### src/rtl/updown_counter_param.sv
// ---------------------------------------------------------------------------
// updown_counter_param
//
// Parametrised up/down counter with step size, count enable, synchronous
// clear, parallel load (clamped into the legal range) and a choice of wrap
// or saturate behaviour at the range bounds. Crossing a bound produces a
// one-cycle ovf/udf pulse and sets a sticky err flag.
//
// Parameters:
//   WIDTH    counter width in bits (2..32)
//   MIN_VAL  lowest legal count value
//   MAX_VAL  highest legal count value (MIN_VAL < MAX_VAL <= 2^WIDTH-1)
//   STEP     count increment/decrement (1..MAX_VAL-MIN_VAL)
//   SAT_MODE 0 = wrap within [MIN_VAL,MAX_VAL], 1 = saturate at the bounds
//   RST_VAL  value loaded on reset/clear (MIN_VAL..MAX_VAL)
//
// Ports:
//   c       in   clock, rising edge active
//   r       in   asynchronous active-high reset
//   en      in   count enable
//   m       in   direction, 1 = up, 0 = down
//   clr     in   synchronous clear to RST_VAL, also clears err
//   ld      in   synchronous parallel load of d (clamped)
//   d       in   load data
//   q       out  current count (registered)
//   at_max  out  q == MAX_VAL
//   at_min  out  q == MIN_VAL
//   ovf     out  one-cycle pulse, up-count crossed MAX_VAL
//   udf     out  one-cycle pulse, down-count crossed MIN_VAL
//   err     out  sticky overflow/underflow flag
// ---------------------------------------------------------------------------
module updown_counter_param #(
    parameter int              WIDTH    = 8,
    parameter longint unsigned MIN_VAL  = 0,
    parameter longint unsigned MAX_VAL  = 255,
    parameter longint unsigned STEP     = 1,
    parameter int              SAT_MODE = 0,
    parameter longint unsigned RST_VAL  = 0
) (
    input  logic             c,
    input  logic             r,
    input  logic             en,
    input  logic             m,
    input  logic             clr,
    input  logic             ld,
    input  logic [WIDTH-1:0] d,
    output logic [WIDTH-1:0] q,
    output logic             at_max,
    output logic             at_min,
    output logic             ovf,
    output logic             udf,
    output logic             err
);

    localparam longint unsigned MAX_REPR = (64'd1 << WIDTH) - 64'd1;

    // Parameter legality: any illegal combination stops elaboration.
    if (WIDTH < 2 || WIDTH > 32) begin : g_badWidth
        $error("updown_counter_param: WIDTH must be in 2..32");
    end
    if (MIN_VAL >= MAX_VAL || MAX_VAL > MAX_REPR) begin : g_badRange
        $error("updown_counter_param: need MIN_VAL < MAX_VAL <= 2^WIDTH-1");
    end
    if (STEP < 1 || STEP > MAX_VAL - MIN_VAL) begin : g_badStep
        $error("updown_counter_param: STEP must be in 1..MAX_VAL-MIN_VAL");
    end
    if (SAT_MODE != 0 && SAT_MODE != 1) begin : g_badMode
        $error("updown_counter_param: SAT_MODE must be 0 or 1");
    end
    if (RST_VAL < MIN_VAL || RST_VAL > MAX_VAL) begin : g_badReset
        $error("updown_counter_param: RST_VAL must be in MIN_VAL..MAX_VAL");
    end

    localparam logic [WIDTH-1:0] MIN_Q   = WIDTH'(MIN_VAL);
    localparam logic [WIDTH-1:0] MAX_Q   = WIDTH'(MAX_VAL);
    localparam logic [WIDTH-1:0] STEP_Q  = WIDTH'(STEP);
    localparam logic [WIDTH-1:0] RST_Q   = WIDTH'(RST_VAL);
    // Range size modulo 2^WIDTH; a full-width range becomes 0, which is
    // still correct because wrap arithmetic below is done modulo 2^WIDTH.
    localparam logic [WIDTH-1:0] RANGE_Q = WIDTH'(MAX_VAL - MIN_VAL + 64'd1);
    localparam logic [WIDTH:0]   MAX_X   = (WIDTH+1)'(MAX_VAL);
    localparam logic [WIDTH:0]   DNLIM_X = (WIDTH+1)'(MIN_VAL + STEP);

    logic [WIDTH-1:0] r_q;
    logic             r_ovf;
    logic             r_udf;
    logic             r_err;

    logic [WIDTH:0]   w_sum;
    logic             w_upCross;
    logic             w_dnCross;
    logic [WIDTH-1:0] w_upWrap;
    logic [WIDTH-1:0] w_dnNoWrap;
    logic [WIDTH-1:0] w_dnWrap;
    logic [WIDTH-1:0] w_upNext;
    logic [WIDTH-1:0] w_dnNext;
    logic [WIDTH-1:0] w_ldLow;
    logic [WIDTH-1:0] w_ldClamp;

    // Up path: the sum carries one extra bit so a result past 2^WIDTH-1 is
    // still seen as a crossing. Down path: q < MIN_VAL+STEP is exactly the
    // condition q-STEP < MIN_VAL, without needing signed arithmetic.
    // Wrapped values always land inside the legal range, so computing them
    // modulo 2^WIDTH gives the exact answer.
    assign w_sum      = {1'b0, r_q} + {1'b0, STEP_Q};
    assign w_upCross  = (w_sum > MAX_X);
    assign w_dnCross  = ({1'b0, r_q} < DNLIM_X);
    assign w_upWrap   = r_q + STEP_Q - RANGE_Q;
    assign w_dnNoWrap = r_q - STEP_Q;
    assign w_dnWrap   = r_q - STEP_Q + RANGE_Q;

    // Choose the next count value for each direction, applying the
    // boundary mode when a crossing occurs.
    always_comb begin
        w_upNext = w_sum[WIDTH-1:0];
        w_dnNext = w_dnNoWrap;
        if (w_upCross) begin
            w_upNext = (SAT_MODE != 0) ? MAX_Q : w_upWrap;
        end
        if (w_dnCross) begin
            w_dnNext = (SAT_MODE != 0) ? MIN_Q : w_dnWrap;
        end
    end

    // Load clamping. A bound that coincides with the representable limit
    // can never be exceeded, so its comparison is left out entirely.
    if (MIN_VAL == 0) begin : g_noLowClamp
        assign w_ldLow = d;
    end else begin : g_lowClamp
        assign w_ldLow = (d < MIN_Q) ? MIN_Q : d;
    end
    if (MAX_VAL == MAX_REPR) begin : g_noHighClamp
        assign w_ldClamp = w_ldLow;
    end else begin : g_highClamp
        assign w_ldClamp = (w_ldLow > MAX_Q) ? MAX_Q : w_ldLow;
    end

    // Count register with priority reset > clear > load > enable. The
    // ovf/udf pulses are rewritten every edge so they last one cycle
    // unless the crossing repeats; err only ever sets here.
    always_ff @(posedge c or posedge r) begin
        if (r) begin
            r_q   <= RST_Q;
            r_ovf <= 1'b0;
            r_udf <= 1'b0;
            r_err <= 1'b0;
        end else if (clr) begin
            r_q   <= RST_Q;
            r_ovf <= 1'b0;
            r_udf <= 1'b0;
            r_err <= 1'b0;
        end else if (ld) begin
            r_q   <= w_ldClamp;
            r_ovf <= 1'b0;
            r_udf <= 1'b0;
        end else if (en) begin
            if (m) begin
                r_q   <= w_upNext;
                r_ovf <= w_upCross;
                r_udf <= 1'b0;
                if (w_upCross) begin
                    r_err <= 1'b1;
                end
            end else begin
                r_q   <= w_dnNext;
                r_ovf <= 1'b0;
                r_udf <= w_dnCross;
                if (w_dnCross) begin
                    r_err <= 1'b1;
                end
            end
        end else begin
            r_ovf <= 1'b0;
            r_udf <= 1'b0;
        end
    end

    assign q      = r_q;
    assign at_max = (r_q == MAX_Q);
    assign at_min = (r_q == MIN_Q);
    assign ovf    = r_ovf;
    assign udf    = r_udf;
    assign err    = r_err;

endmodule

### config.mk
export PLATFORM = asap7
export DESIGN_NAME = updown_counter_param
export DESIGN_NICKNAME = d
export VERILOG_FILES = /design/src/rtl/updown_counter_param.sv
export SDC_FILE = /design/constraint.sdc
export NUM_CORES = 1
export LEC_CHECK = 0
export ABC_AREA = 0
export ABC_CLOCK_PERIOD_IN_PS = 440
export BUFFER_PORTS_ARGS = -buffer_cell BUFx2_ASAP7_75t_R
export CORE_UTILIZATION = 35
export CORNER = BC
export CTS_CLUSTER_DIAMETER = 20
export DETAILED_ROUTE_END_ITERATION = 8
export SLEW_MARGIN = 10
export SYNTH_ARGS = -nofsm -noshare
export SYNTH_HDL_FRONTEND = slang
export SYNTH_SLANG_ARGS = --single-unit
### constraint.sdc
# times in ps, capacitances in fF
create_clock -name c -period 440 [get_ports c]
set_input_delay 22 -clock c [delete_from_list [all_inputs] [get_ports c]]
set_output_delay 22 -clock c [all_outputs]
set_load 5 [all_outputs]
==> summary.txt, run 1 <==
I/O pins: 27
RSZ-0062 raised after global routing: no
Max Root-Sink Buffers: 2
number of buffers added for setup after CTS: 0
final worst setup slack: 235 ps
max_cap viols: 0
max_slew headroom: 76.9%
Worst Hold Class: in -> async
ANT cells: 0
critical path data arrival time: 183 ps
CTS tree: built
first-iteration detailed-routing DRC count: 29
kind of critical path: reg -> out
Avg Cell Area, Syn: 0.126 sq um
Pins Over Slew Limit: 0
TritonCTS Sinks: 11
Post-DRT Antenna Nets: 0
Lkg Pwr: 7.67 nW
vias in the first global route: 1028
hold buffers post-CTS: 0
share of layout cells above drive strength 1: 35.6%
Worst R2R Start: q[0]$_DFFE_PP0P_
port bufs: 26
DP Wirelength: 220 microns
power per cell area: 6150 nW/um^2
Final Wtd Congestion: 0.473
# rows: 22
total number of yosys warnings: 1
period utilization: 46.6%
global-route wire length before repair: 466 microns
R2R depth: 5
Worst path depth: 3
grt total ovfl: 0
CTS Root Buffer Type: BUFx2
setup TNS: 0 ps
R2R Path End: q[7]$_DFFE_PP0P_
status: finished, final reports clean
worst setup path startpoint: q[0]$_DFFE_PP0P_
clock skew: 1.67 ps
Synth Register Bits: 11
Netlist cell types: 31
chip width: 8.02 microns
P&R area growth vs syn: 26.5%
sequential area share after synthesis: 32.9%
critical path required time: 418 ps
Core Region: 35.6 sq um
pin count of the biggest net entering global routing: 16
slew at the pin with the worst max-slew slack: 73.9 ps
drt pass-1 iters: 3
CP Max Fanout: 7
CTS resizes: 0
H-Tree Level Count: 1
CP Buf/Inv Count: 1
startpoint types: flip-flop
Reg clk slew, reported paths: 15 ps
Top delay family on crit path: simple AND/OR/NAND/NOR gates
final wirelength: 282 microns
Peak VDD IR: 1.24 mV
wire per inst: 1.58 microns
die area: 64.3 sq um
f_max: 4870 MHz
routed wl M4: 28 microns
Residual DRC: 0
Post-Syn Area: 12.7 sq um
DR vias/cell: 5.77
count of final hold-check violations: 0
slowest stage delay, CP: 61 ps
crit-path cells: AND4x2 > AND5x2 > BUFx2
crit path time final: 205 ps
Top Layer Used: M5
M3 wire len: 131 microns
Starting Density: 35.6%
Die H: 8.02 microns
Critical Path End: at_min
critical path's slowest cell: DFFASRHQNx1
nets: 150
Tot GR Track Use: 5.71%
setup slack, reg-to-reg: 248 ps
cell count after synthesis: 101
detailed-routing wirelength on M2: 108 microns
cts bufs inserted: 3
routed vias: 1032
Post-Place Worst Slack: 251 ps
final setup vio count: 0
crit path capture type: primary output
clock latency at the later pin of the worst-skew pair: 30 ps
==> state kept, by name, summed over array words and instances, names as in the netlist <==
name  flops
q         8
udf       1
ovf       1
err       1
==> through the flow <==
stage | std cells | area [sq um] | hold slack, ps | util (%) | power [mW]
after detailed placement | 175 | 15.8 | 39.6 | 44.3 | 0.0744
after floorplan | 111 | 13.1 | 21.6 | - | 0.0669
after global placement | 175 | 15.8 | 38.7 | 44.3 | 0.0740
after CTS | 179 | 16.1 | 5.89 | 45.1 | 0.100
after global routing | 179 | 16.1 | 7.08 | 45.1 | 0.103
final | 179 | 16.1 | 6.38 | 45.1 | 0.0987
==> logic make-up after synthesis <==
group	count (synthesis)	share of synthesized area (%)
compound gates	21	19.5
xor+xnor	4	5.06
buf+inv	24	10.6
flops	11	32.9
other cells	1	0.345
simple gates	40	31.6
==> layout make-up <==
cell class | count | area [sq um]
tie cells | 11 | 0.481
fillers | 228 | 19.6
repair buffers | 26 | 1.90
flip-flops and latches | 11 | 4.17
well taps | 44 | 1.28
inverters | 18 | 0.802
multi-input cells | 65 | 7.13
clock buffers | 4 | 0.292
==> placed cells by master (no fill, tap or decap) <==
cell type / netlist / final
BUFx2: 3 / 30
INVx1: 17 / 17
DFFASRHQNx1: 11 / 11
TIEHIx1: 1 / 11
NOR2x1: 8 / 8
AND3x1: 5 / 5
NAND2x1: 5 / 5
OR3x1: 4 / 4
AO21x1: 4 / 4
AO22x1: 4 / 4
AND2x2: 3 / 3
AND4x2: 3 / 3
AOI21x1: 3 / 3
XNOR2x2: 3 / 3
AND4x1: 3 / 3
AO32x1: 3 / 3
AO221x1: 2 / 2
OR4x1: 2 / 2
OA21x2: 2 / 2
AND5x1: 2 / 2
OR2x2: 2 / 2
INVx2: 1 / 1
NAND3x1: 1 / 1
XOR2x2: 1 / 1
AND5x2: 1 / 1
OR3x2: 1 / 1
OAI21x1: 1 / 1
OA211x2: 1 / 1
AOI211x1: 1 / 1
==> Yosys cell counts <==
library cell,n,area share [%]
AND4x1,3,2.4
OAI21x1,1,0.92
BUFx6f,1,1.1
XOR2x2,1,1.3
AND2x2,3,2.1
OA21x2,2,1.6
TIEHIx1,1,0.34
NOR2x1,8,5.5
OR3x2,1,0.80
DFFASRHQNx1,11,33
INVx2,1,0.46
OA211x2,1,0.92
INVx1,17,5.9
OR4x1,2,1.6
AOI211x1,1,1.4
OR2x2,2,1.4
BUFx2,3,1.7
AO32x1,3,2.8
BUFx3,2,1.4
AND4x2,3,2.8
AND5x1,2,1.8
AOI21x1,3,2.8
AND3x1,5,3.4
AO21x1,4,2.8
AO22x1,4,4.1
AO221x1,2,2.3
OR3x1,4,2.8
NAND2x1,5,3.4
NAND3x1,1,1.3
XNOR2x2,3,3.8
AND5x2,1,2.3
==> worst min path at each step <==
stage	start	to	slack, ps	cells past startpoint
final	r	q[5]$_DFFE_PP0P_	6	2
after detailed placement	r	err$_DFFE_PP0P_	40	2
after global routing	r	err$_DFFE_PP0P_	7	2
after CTS	r	q[6]$_DFFE_PP0P_	6	2
after global placement	r	err$_DFFE_PP0P_	39	2
after floorplan	r	err$_DFFE_PP0P_	22	1
==> metal layers <==
layer,vias to the layer above,global-route usage [%]
M1,407,-
M2,552,11.6
M3,58,11.1
M4,15,2.64
M5,0,2.58
M6,0,0
M7,-,0
==> where the power goes <==
group / switching [mW] / total [mW] / internal, mW
combinational: 0.0216 / 0.0406 / 0.0190
clock: 0.0130 / 0.0251 / 0.0121
sequential: 0.00513 / 0.0330 / 0.0279
==> worst reg2reg max path: cells and delay by family, from the launching register on <==
family           cells  stage delay [ps]
flip-flops           1               61
AO/OA/AOI/OAI        3               47
AND/OR/NAND/NOR      2               71
No activity file was read; power rests on OpenSTA's default activity.
==> run 2, diff against run 1 <==
- ABC_CLOCK_PERIOD_IN_PS: 440 -> 190
- clock period: 440 -> 190 ps (I/O delays scaled with it)
==> summary.txt, run 2 (synthesized netlist as in run 1, its figures left out) <==
Residual DRC: 0 (unchanged)
Multi-input gate area: 7.13 sq um (unchanged)
critical path required time: 181 ps (-237 ps)
I/O pins: 27 (unchanged)
Post-DRT Antenna Nets: 0 (unchanged)
pin count of the biggest net entering global routing: 12 (-4)
vias in the first global route: 1018 (-0.97%)
P&R area growth vs syn: 31.1%
global-route wire length before repair: 471 microns (+1.1%)
drt pass-1 iters: 3 (unchanged)
Post-Place Worst Slack: 13.5 ps (-237 ps)
final setup vio count: 0 (unchanged)
count of final hold-check violations: 0 (unchanged)
DP Cell Count: 180 (+2.9%)
clock skew: 1.40 ps (-0.276 ps)
crit path time final: 181 ps
first-iteration detailed-routing DRC count: 19 (-34%)
crit-path cells: AND4x2 > AND5x2 > BUFx2
kind of critical path: reg -> out
post-layout util: 46.7% (+1.6 points)
critical path data arrival time: 172 ps (-12 ps)
startpoint types: flip-flop
Max Root-Sink Buffers: 2 (unchanged)
Peak VDD IR: 2.82 mV (+130%)
power per cell area: 14100 nW/um^2 (+130%)
Sequential cell area: 4.17 sq um (unchanged)
Core Region: 35.6 sq um (unchanged)
period utilization: 95.3%
clock latency at the later pin of the worst-skew pair: 30 ps (about the same)
wire per inst: 1.54 microns (-2.1%)
setup TNS: 0 ps (unchanged)
Die H: 8.02 microns (unchanged)
ANT cells: 0 (unchanged)
max_slew headroom: 78.4% (+1.5 points)
final wirelength: 287 microns (+1.8%)
DP Wirelength: 229 microns (+3.8%)
status: finished, final reports clean
crit path capture type: primary output
CP Buf/Inv Count: 1 (unchanged)
Tot GR Track Use: 5.75% (+0.045 points)
chip width: 8.02 microns (unchanged)
Largest register FFs: 8 (unchanged)
TritonCTS Sinks: 11 (unchanged)
Starting Density: 35.6% (unchanged)
RSZ-0062 raised after global routing: no
most frequent cells in the layout: BUFx2, INVx1, DFFASRHQNx1, TIEHIx1, NOR2x1
CTS Root Buffer Type: BUFx2
# rows: 22 (unchanged)
Final Wtd Congestion: 0.477 (+0.80%)
Top delay family on crit path: simple AND/OR/NAND/NOR gates
CTS tree: built
Worst Hold Class: in -> reg
port bufs: 26 (unchanged)
cts bufs inserted: 3 (unchanged)
Total Power: 0.235 mW (+140%)
slowest stage delay, CP: 53 ps (-7 ps)
critical path's slowest cell: DFFASRHQNx1
max_cap viols: 0 (unchanged)
slew at the pin with the worst max-slew slack: 69.1 ps (-4.77 ps)
f_max: 5520 MHz
commonest non-fill, non-tap cell in the layout: BUFx2
die area: 64.3 sq um (unchanged)
FILL cells: 213 (-6.6%)
fin cells: 186 (+3.9%)
share of layout cells above drive strength 1: 38.7% (+3.2 points)
Pins Over Slew Limit: 0 (unchanged)
routed vias: 1064 (+3.1%)
grt total ovfl: 0 (unchanged)
H-Tree Level Count: 1 (unchanged)
DR vias/cell: 5.72 (-0.78%)
Reg clk slew, reported paths: 16 ps (about the same)
nets: 157 (+4.7%)
Lkg Pwr: 8.22 nW (+7.2%)
CP Max Fanout: 5 (-2)
final worst setup slack: 8.91 ps (-226 ps)
==> run 2: cell count changes in the layout (fill, tap and decap cells not counted), sizes merged <==
cell and delta:
BUF +7
==> run 2: final timing paths <==
kind                                       start                to  slack, ps  cells after the start
worst max-delay path            q[2]$_DFFE_PP0P_            at_min          9                      3
worst min-delay path                        d[3]  q[3]$_DFFE_PP0P_          2                      3
worst max register to register  q[2]$_DFFE_PP0P_  q[7]$_DFFE_PP0P_         11                      5
worst min register to register  q[7]$_DFFE_PP0P_  q[7]$_DFFE_PP0P_         62                      2
max in group asynchronous                      r  q[0]$_DFFE_PP0P_        172                      3
min in group asynchronous                      r   err$_DFFE_PP0P_          4                      3
==> run 2: per-layer routing <==
metal | vias up | track usage [%] | wire [microns]
M7 | - | 0 | 0
M3 | 60 | 11.8 | 143
M5 | 0 | 1.78 | 10
M6 | 0 | 0 | 0
M1 | 421 | - | -
M4 | 13 | 3.27 | 27
M2 | 570 | 11.2 | 105
==> run 2: cell type report <==
class                      instances  share of cell area, %
clock buffer                       4                   1.75
multi-input combinational         65                   42.9
tie                               11                   2.89
sequential                        11                   25.1
timing repair buffer              33                   14.9
tap                               44                   7.71
inverter                          18                   4.82
==> run 2: timing repair <==
action	4_1_cts	5_1_grt
hold buffers	1	1
gates resized for setup	0	0
setup buffers	0	0
hold endpoints to repair	11	1
==> run 2: tightest hold or removal path, cell delays in order <==
cell and delay, ps:
BUFx2 10, AO21x1 12, AO32x1 13
==> run 2: power breakdown <==
part | switching (mW) | leakage (nW) | internal (mW)
combinational | 0.0557 | 6.88 | 0.0489
clock | 0.0305 | 0.174 | 0.0279
sequential | 0.00758 | 1.16 | 0.0646
total | 0.0938 | 8.22 | 0.141
==> run 2: through the flow <==
stage	hold WS, ps	instance area [sq um]
2_1_floorplan	9.08	13.1
3_3_place_gp	25.8	16.2
3_5_place_dp	26.0	16.2
4_1_cts	0.302	16.6
5_1_grt	0.862	16.6
6_report	2.00	16.6
==> run 3, diff against run 2 <==
- ABC_CLOCK_PERIOD_IN_PS: 190 -> 230
- clock period: 190 -> 230 ps (I/O delays scaled with it)
==> summary.txt, run 3 (synthesized netlist as in run 1, its figures left out) <==
Clk pwr share: 25.5% (+0.6 points)
power per cell area: 11800 nW/um^2 (-17%)
RSZ-0062 raised after global routing: no
Residual DRC: 0 (unchanged)
crit path capture type: primary output
Peak VDD IR: 3.10 mV (+9.9%)
TritonCTS Sinks: 11 (unchanged)
Pins Over Slew Limit: 0 (unchanged)
CP Max Fanout: 7 (+2)
hold buffers post-CTS: 1 (unchanged)
max_cap viols: 0 (unchanged)
nets: 153 (-2.5%)
WHS Endpoint: q[0]$_DFFE_PP0P_
clock skew: 1.75 ps (+0.354 ps)
CTS Root Buffer Type: BUFx2
number of buffers added for setup after CTS: 0 (unchanged)
post-layout util: 45.8% (-0.94 points)
Core Region: 35.6 sq um (unchanged)
internal power: 0.115 mW (-19%)
setup TNS: 0 ps (unchanged)
slew at the pin with the worst max-slew slack: 74.6 ps (+5.45 ps)
chip width: 8.02 microns (unchanged)
first-iteration detailed-routing DRC count: 23 (+4)
routed wl M4: 30 microns (+11%)
commonest non-fill, non-tap cell in the layout: BUFx2
status: finished, final reports clean
ANT cells: 0 (unchanged)
Worst R2R Start: q[0]$_DFFE_PP0P_
clock latency at the later pin of the worst-skew pair: 30 ps (about the same)
detailed-routing wirelength on M2: 109 microns (+3.8%)
Tot GR Track Use: 5.53% (-0.22 points)
global-route wire length before repair: 453 microns (-3.8%)
max_slew headroom: 76.7% (-1.7 points)
routed vias: 1085 (+2.0%)
Seq pwr share: 31.7% (+1.0 points)
startpoint types: flip-flop
Sw Share: 40.3% (+0.43 points)
final wirelength: 284 microns (-1.0%)
hold path start: clr
vias in the first global route: 1038 (+2.0%)
final setup vio count: 0 (unchanged)
Total Power: 0.192 mW (-18%)
share of layout cells above drive strength 1: 37.0% (-1.8 points)
CTS resizes: 0 (unchanged)
Reg clk slew, reported paths: 16 ps (about the same)
R2R Path End: q[7]$_DFFE_PP0P_
port bufs: 26 (unchanged)
H-Tree Level Count: 1 (unchanged)
sw power: 0.0774 mW (-18%)
M3 wire len: 132 microns (-7.7%)
count of final hold-check violations: 0 (unchanged)
critical path data arrival time: 184 ps (+13 ps)
most frequent cells in the layout: BUFx2, INVx1, DFFASRHQNx1, TIEHIx1, NOR2x1
Starting Density: 35.6% (unchanged)
# rows: 22 (unchanged)
Max Root-Sink Buffers: 2 (unchanged)
Final Wtd Congestion: 0.474 (-0.57%)
CTS tree: built
f_max: 5110 MHz
period utilization: 85.1%
P&R area growth vs syn: 28.5%
Worst Hold Class: in -> reg
crit path time final: 196 ps
setup slack, reg-to-reg: 38 ps (+27 ps)
wire per inst: 1.56 microns (+1.1%)
I/O pins: 27 (unchanged)
Largest register FFs: 8 (unchanged)
kind of critical path: reg -> out
DR vias/cell: 5.96 (+4.2%)
critical path required time: 219 ps (+38 ps)
Comb pwr share: 42.8% (-1.7 points)
drt pass-1 iters: 3 (unchanged)
Lkg Pwr: 7.92 nW (-3.7%)
Post-DRT Antenna Nets: 0 (unchanged)
pin count of the biggest net entering global routing: 16 (+4)
die area: 64.3 sq um (unchanged)
R2R depth: 5 (unchanged)
cts bufs inserted: 3 (unchanged)
Die H: 8.02 microns (unchanged)
DP Wirelength: 221 microns (-3.2%)
grt total ovfl: 0 (unchanged)
Hold Path Stages: 2 (-1)
## run 3: metrics by stage
step           setup WS [ps]  cell area (sq um)  instances  hold WS [ps]
2_1_floorplan           44.3               13.1        111          11.1
3_3_place_gp            44.4               15.9        177          28.1
3_5_place_dp            42.3               15.9        177          28.2
4_1_cts                 35.5               16.3        182        0.0691
5_1_grt                 30.1               16.3        182          1.06
6_report                34.3               16.3        182         0.172
## run 3: worst max path at each step
stage	start	end	slack (ps)	cells after the start
detailed placement	q[0]$_DFFE_PP0P_	q[7]$_DFFE_PP0P_	42	5
global placement	q[0]$_DFFE_PP0P_	q[7]$_DFFE_PP0P_	44	5
CTS	q[0]$_DFFE_PP0P_	at_min	36	3
global route	q[0]$_DFFE_PP0P_	at_min	30	3
finish	q[0]$_DFFE_PP0P_	at_min	34	3
floorplan	q[5]$_DFFE_PP0P_	q[7]$_DFFE_PP0P_	44	5
## run 3: per-layer routing
layer | GRT usage, % | share of wire [%]
M3 | 10.9 | 46
M7 | 0 | 0
M5 | 1.92 | 3.9
M2 | 11.5 | 38
M6 | 0 | 0
M4 | 2.77 | 11
## run 3: power by group through the flow
stage	Combinational, mW	Sequential (mW)	Clock (mW)
after global routing	0.0855	0.0613	0.0513
after detailed placement	0.0818	0.0622	0
after global placement	0.0815	0.0620	0
final	0.0822	0.0609	0.0489
after floorplan	0.0680	0.0599	0
after CTS	0.0824	0.0609	0.0508
## run 3: area by class of cell
type,instances,area (sq um)
clock buffers,4,0.292
multi-input cells,65,7.13
flip-flops and latches,11,4.17
tie cells,11,0.481
repair buffers,29,2.14
well taps,44,1.28
inverters,18,0.802
fillers,209,19.3
## run 3: critical path: stages, from the launching register on
cell	delay, ps
DFFASRHQNx1	61
AND4x2	39
AND5x2	32
BUFx2	21
